File: src/rtl/hazard_ctrl_pkg.sv
// Shared ISA definitions: opcode values and hazard-controller state encoding.
// Imported by decode and by the hazard controller.
package hazard_ctrl_pkg;

  typedef logic [5:0] opcode_t;
  typedef logic [4:0] reg_idx_t;

  localparam opcode_t OP_ADDU = 6'd1;
  localparam opcode_t OP_BEQ  = 6'd2;
  localparam opcode_t OP_LW   = 6'd3;
  localparam opcode_t OP_MULT = 6'd4;
  localparam opcode_t OP_ADDI = 6'd5;
  localparam opcode_t OP_J    = 6'd6;
  localparam opcode_t OP_NOP  = 6'd7;

  localparam logic [0:0] ST_RUN  = 1'b0;
  localparam logic [0:0] ST_MULT = 1'b1;

  localparam int CNT_W = 4;

  // Opcodes that read the src field / the target field as a register operand.
  function automatic logic reads_src(input opcode_t op);
    return (op == OP_ADDU) || (op == OP_BEQ) || (op == OP_LW) ||
           (op == OP_MULT) || (op == OP_ADDI);
  endfunction

  function automatic logic reads_target(input opcode_t op);
    return (op == OP_ADDU) || (op == OP_BEQ) || (op == OP_MULT);
  endfunction

endpackage

File: src/rtl/hazard_ctrl_lu_detect.sv
// Combinational load-use comparator: flags a decode-stage instruction that
// reads the register a load in execute has not yet written.
module lu_detect
  import hazard_ctrl_pkg::*;
(
  input  logic     id_valid,
  input  opcode_t  id_opcode,
  input  reg_idx_t id_src,
  input  reg_idx_t id_target,
  input  opcode_t  ex_opcode,
  input  reg_idx_t ex_wreg,
  output logic     lu
);

  logic load_in_ex;
  logic src_hit;
  logic target_hit;

  // r0 is hardwired to zero, so a load targeting it never creates a hazard.
  assign load_in_ex = (ex_opcode == OP_LW) && (ex_wreg != 5'd0);
  assign src_hit    = (id_src == ex_wreg) && reads_src(id_opcode);
  assign target_hit = (id_target == ex_wreg) && reads_target(id_opcode);
  assign lu         = load_in_ex && id_valid && (src_hit || target_hit);

endmodule

File: src/rtl/hazard_ctrl.sv
// Pipeline hazard controller: load-use stalls, branch flushes and
// multi-cycle multiplier occupancy, plus a saturating stall counter.
module hazard_ctrl
  import hazard_ctrl_pkg::*;
#(
  parameter int MULT_CYCLES = 4
) (
  input  logic        clk,
  input  logic        reset,
  input  logic        id_valid,
  input  logic [5:0]  id_opcode,
  input  logic [4:0]  id_src,
  input  logic [4:0]  id_target,
  input  logic [5:0]  ex_opcode,
  input  logic [4:0]  ex_wreg,
  input  logic        pc_s,
  output logic        pc_en,
  output logic        ifid_en,
  output logic        ifid_flush,
  output logic        idex_flush,
  output logic        mult_start,
  output logic        mult_busy,
  output logic [15:0] stall_cnt
);

  localparam logic [CNT_W-1:0] CNT_LOAD = CNT_W'(MULT_CYCLES - 1);

  logic [0:0]       state_reg, state_next;
  logic [CNT_W-1:0] cnt_reg, cnt_next;
  logic [15:0]      stall_cnt_reg;
  logic             lu;

  lu_detect u_lu_detect (
    .id_valid  (id_valid),
    .id_opcode (id_opcode),
    .id_src    (id_src),
    .id_target (id_target),
    .ex_opcode (ex_opcode),
    .ex_wreg   (ex_wreg),
    .lu        (lu)
  );

  always_comb begin
    state_next = state_reg;
    cnt_next   = cnt_reg;
    pc_en      = 1'b1;
    ifid_en    = 1'b1;
    ifid_flush = 1'b0;
    idex_flush = 1'b0;
    mult_start = 1'b0;
    mult_busy  = 1'b0;
    if (reset) begin
      pc_en      = 1'b0;
      ifid_en    = 1'b0;
      ifid_flush = 1'b1;
      idex_flush = 1'b1;
    end else if (state_reg == ST_MULT) begin
      pc_en      = 1'b0;
      ifid_en    = 1'b0;
      idex_flush = 1'b1;
      mult_busy  = 1'b1;
      cnt_next   = cnt_reg - 1'b1;
      if (cnt_reg == CNT_W'(1)) begin
        state_next = ST_RUN;
      end
    end else if (lu) begin
      // Hold fetch and decode; a pending redirect is re-presented next cycle.
      pc_en      = 1'b0;
      ifid_en    = 1'b0;
      idex_flush = 1'b1;
    end else if (id_valid && (id_opcode == OP_MULT)) begin
      mult_start = 1'b1;
      state_next = ST_MULT;
      cnt_next   = CNT_LOAD;
    end else if (pc_s) begin
      ifid_flush = 1'b1;
    end
  end

  always_ff @(posedge clk) begin
    if (reset) begin
      state_reg     <= ST_RUN;
      cnt_reg       <= '0;
      stall_cnt_reg <= '0;
    end else begin
      state_reg <= state_next;
      cnt_reg   <= cnt_next;
      if (!pc_en && (stall_cnt_reg != 16'hFFFF)) begin
        stall_cnt_reg <= stall_cnt_reg + 16'd1;
      end
    end
  end

  assign stall_cnt = stall_cnt_reg;

endmodule

File: config.mk
export PLATFORM = asap7
export DESIGN_NAME = hazard_ctrl
export DESIGN_NICKNAME = d
export VERILOG_FILES = /design/src/rtl/hazard_ctrl_pkg.sv /design/src/rtl/hazard_ctrl_lu_detect.sv /design/src/rtl/hazard_ctrl.sv
export SDC_FILE = /design/constraint.sdc
export NUM_CORES = 1
export LEC_CHECK = 0
export BUFFER_PORTS_ARGS = -buffer_cell BUFx4_ASAP7_75t_R
export CAP_MARGIN = 20
export CORE_UTILIZATION = 40
export CORNER = WC
export CTS_CLUSTER_DIAMETER = 20
export DETAILED_ROUTE_END_ITERATION = 16
export GPL_TIMING_DRIVEN = 0
export HOLD_SLACK_MARGIN = 15.0
export PLACE_DENSITY_LB_ADDON = 0.05
export SKIP_CTS_REPAIR_TIMING = 1
export SLEW_MARGIN = 20
export SYNTH_ARGS = -nofsm -noshare
export SYNTH_HDL_FRONTEND = slang
export SYNTH_SLANG_ARGS = --single-unit
File: constraint.sdc
# times in ps, capacitances in fF
create_clock -name clk -period 500 [get_ports clk]
set_clock_uncertainty 10 [all_clocks]
set_input_delay 50 -clock clk [delete_from_list [all_inputs] [get_ports clk]]
set_output_delay 50 -clock clk [all_outputs]
set_load 10 [all_outputs]
; ---- Word-level counts from Yosys, hierarchy flattened
; Index checks and enable logic that the tools add are counted.
[word_totals]
inputBits = 31
output_inout_bits = 22
wordCells = 55
reg_bits = 21
[classes]
n_eq_ne = 11
mux = 22
n_reduce_logical = 17
add_sub_neg = 2
[op_table]
columns = op, count
row1 = two-way mux 1 bit, 19
row2 = == test 6 x 2 -> 1 bit (second input constant), 3
row3 = adder 16 x 1 -> 16 bit (second input constant), 1
row4 = inequality test 16 bit (second input constant), 1
row5 = == test 6 x 3 -> 1 bit (second input constant), 2
row6 = two-way mux 4 bit, 3
row7 = == test 5 bit, 2
row8 = logical AND 1 bit, 7
row9 = == test 6 x 1 -> 1 bit (second input constant), 1
row10 = logical OR 1 bit, 6
row11 = nonzero test 5 bit, 1
row12 = == test 4 x 1 -> 1 bit (second input constant), 1
row13 = subtractor 4 x 1 -> 4 bit (second input constant), 1
row14 = inequality test 2 bit (second input constant), 1
row15 = AND reduction 2 bit, 1
row16 = nonzero test 2 bit, 1
row17 = logical NOT 1 bit, 1

; ---- Longest topological paths before layout
[depth]
depth_word = 13
mapped_depth = 9
ltp_nobuf = 8

; ---- Cells and area by module
; From an unflattened synthesis, not the netlist that was laid out.
[hier_totals]
hier_cells = 160
area_unflattened_um2 = 20.091
[modules_own_cells]
columns = mod, n_inst, area_per_inst_um2, seq_area_each_um2, cells_per_inst
row1 = hazard_ctrl, 1, 16.927, 6.124, 135
row2 = lu_detect, 1, 3.164, 0.000, 25

; ---- Least setup slack after synthesis
; No wires, ideal clock.
[synth_timing]
path_type = input -> output
from = input port ex_wreg[3]
to = output port mult_start
stages = 8
slack_ps = -8.9
required_ps = 440.0
arrival_time_ps = 448.9
path_buffers = 1
cell_sequence = OR5x1 > OA211x2 > AND5x1 > AOI21x1 > AND2x4 > INVx4 > BUFx12f > NOR2x1
[synth_via]
elab_chain_cells = 7
elab_cells_between_ends = 12
classes_between = eq/ne: 2 / mux: 3 / reduce/logical: 7
[synth_lines]
columns = element, line_no
row1 = from (decl), hazard_ctrl.sv:15  ; input logic [4:0] ex_wreg,
row2 = "== test 5 bit, or another cell as far along", hazard_ctrl_lu_detect.sv:21  ; assign src_hit = (id_src == ex_wreg) && reads_src(id_opcode);
row3 = logical AND 1 bit (on tied branches), "hazard_ctrl_lu_detect.sv:21, hazard_ctrl_lu_detect.sv:20, hazard_ctrl_lu_detect.sv:22"
row4 = logical OR 1 bit / logical AND 1 bit (equally long branches), hazard_ctrl_lu_detect.sv:23  ; assign lu = load_in_ex && id_valid && (src_hit || target_hit);
row5 = logical AND 1 bit (*), hazard_ctrl_lu_detect.sv:23
row6 = two-way mux 1 bit (*), hazard_ctrl.sv:66  ; end else if (lu) begin
row7 = two-way mux 1 bit (*), hazard_ctrl.sv:57  ; end else if (state_reg == ST_MULT) begin
row8 = two-way mux 1 bit (*), hazard_ctrl.sv:52  ; if (reset) begin
row9 = to (decl), hazard_ctrl.sv:21  ; output logic mult_start,
; Mark *: on every way between the ends. The rest lies on a longest branch, timed or not.

; ---- Worst setup path after layout
; Same ends and word-level chain as after synthesis.

==> qor.yml <==
status: "finished, final reports clean"
largest_reg_flops: 16
synth_seq_area_share: 0.283
crit_path_end_kind: "primary output"
setup-violations-final: 0
grtUsageTotal: 0.0722
period_share: 0.987
wl_um: 505
yosys.area.top_type_share: 0.283
core_area_sq_um: 51.2
busiest_layer: "M3"
drtAntennaViolNets: 0
clk_latency_ps: 72
cts.sinks: 21
ys_seq_elements: 21
drt_iter0_drc: 19
final_cell_count_no_fill: 300
wl_per_cell_um: 1.68
p_per_area_nw_per_um2: 2520
die_area_sq_um: 87.4
clock_path_buffers: 2
clk_pin_slew_ps: 59
crit_required_ps: 440
crit_fanout: 10
yosys.area.top_type: "DFFHQNx1"
final_common_cell: "BUFx4"
fin_ws_ps: 6.42
cts_tree: "done"
crit_start: "ex_wreg[3]"
dp_hpwl_um: 407
dpl_worst_slack_ps: -35.5
synth.top_cells.by_area: "DFFHQNx1, XNOR2x2, OR5x1, INVx1, AND3x1"
power_uw: 75.4
io_pins: 53
netlist_area_sq_um: 21.6
synth_nets: 212
hold_start: "reset"
die_h_um: 9.35
syn_inst: 181
finalHoldViolations: 0
diodes: 0
placedCellCount: 284
fillers: 275
layout_common_cells: "BUFx4, INVx1, BUFx2"
syn_area_per_cell_sq_um: 0.119
yosysWarningCount: 1
fin_nets: 280
timing.rr.start: "stall_cnt[1]"
slew_viol_final: 0
worst-slew-pin-transition_ps: 69.6
final_layout_size_suffix_gt1_frac: 0.484
dr.pass1.iters: 3
start_kind: "input pin"
h-tree-depth: 1
critical_path_arrival_ps: 434
dieWidth_um: 9.35
finalCriticalPeriod_ps: 494
multi_input_area_sq_um: 13.3
m4_usage: 0.0328
place.gp.congestion: 0.554
vias: 1909
timing.reg2reg.setup_slack_ps: 8
fin_util: 0.586
grt_max_degree: 12
crit_type: "input pin to primary output"
relSlewSlack: 0.783
max_freq_mhz: 2030
grt_pass1_wl_um: 821
grt_setup_unrepaired: "yes"
max_cap_violations: 0
syn_to_final_growth_pct: 38.8
cts_root_buf: "BUFx2"
m2_usage: 0.145
regArea_sq_um: 6.12
rows: 26
ir_drop_mv: 0.817
post-route-drc-count: 0
overflow: 0
avgViaCountPerCell: 6.36
synth_cell_types: 33
hp-class: "input pin to flip-flop"
placed_area_sq_um: 28.4
design_area_sq_um: 30.0
port_buffers: 51
p_leak_uw: 0.448
start_util: 0.422
grt_pass1_vias: 1886
cts_made_buffers: 3
m3_usage: 0.147
metrics by stage:
| step | setup TNS (ps) | hold slack [ps] |
|---|---|---|
| floorplan | 0 | 70.4 |
| global placement | -91.1 | 74.5 |
| detailed placement | -103 | 74.5 |
| CTS | -138 | 27.4 |
| global route | -7.98 | 25.8 |
| finish | 0 | 27.6 |
Yosys cell counts:
| cell type | n |
|---|---|
| NAND2x1 | 1 |
| NOR2x1 | 7 |
| XNOR2x2 | 11 |
| BUFx3 | 2 |
| INVx1 | 28 |
| AOI21x1 | 5 |
| AOI211x1 | 1 |
| AND4x2 | 1 |
| AO21x1 | 11 |
| BUFx6f | 1 |
| AO32x1 | 2 |
| AND4x1 | 6 |
| AND3x2 | 1 |
| OAI21x1 | 7 |
| OR4x1 | 5 |
| AO221x1 | 1 |
| AND2x4 | 1 |
| AO31x2 | 1 |
| INVx2 | 1 |
| OR2x2 | 10 |
| INVx4 | 1 |
| OR5x1 | 11 |
| OR3x1 | 10 |
| BUFx12f | 1 |
| AND3x1 | 11 |
| AND5x1 | 4 |
| OA31x2 | 1 |
| AND2x2 | 4 |
| DFFHQNx1 | 21 |
| NAND3x2 | 1 |
| OA21x2 | 4 |
| OA211x2 | 1 |
| BUFx2 | 8 |
area by class of cell:
type | count | share of cell area
Buffer | 11 | 0.0384
Multi-Input combinational cell | 118 | 0.442
Tap cell | 52 | 0.0506
Timing Repair Buffer | 64 | 0.208
Clock buffer | 4 | 0.00972
Sequential cell | 21 | 0.204
Inverter | 30 | 0.0467
worst max-delay path: stages:
cell and delay (ps):
BUFx4 37, OR5x1 73, OA211x2 57, AND5x2 40, AOI21x1 32, AND2x4 39, INVx5 15, BUFx12f 31
NOR2x2 18, BUFx6f 37
layer usage:
| metal | wire, um | vias up |
|---|---|---|
| M1 | - | 769 |
| M2 | 187 | 1010 |
| M4 | 45 | 29 |
| M3 | 244 | 101 |
| M7 | 0 | - |
| M5 | 27 | 0 |
| M6 | 0 | 0 |
report_power, final:
| group | switching, uW | internal, uW | total (uW) |
|---|---|---|---|
| logic | 7.17 | 9.77 | 17.3 |
| registers | 0.132 | 39.1 | 39.2 |
| clock network | 12.5 | 6.36 | 18.9 |
| total | 19.8 | 55.2 | 75.4 |
path summary, 6_finish.rpt:
| kind | depth (start not counted) | endpoint |
|---|---|---|
| max | 10 | mult_start |
| min | 3 | stall_cnt[12] |
| max reg2reg | 6 | stall_cnt[12] |
| min reg2reg | 2 | stall_cnt[4] |
kinds of logic after synthesis:
logic type / after synthesis / share of synthesized area
AOI/OAI and AO/OA: 34 / 0.180
xor gates and xnor gates: 11 / 0.0816
DFF: 21 / 0.283
buffers and inverters: 42 / 0.117
and+or+nand+nor: 73 / 0.337
(Power assumes the default switching activity.)
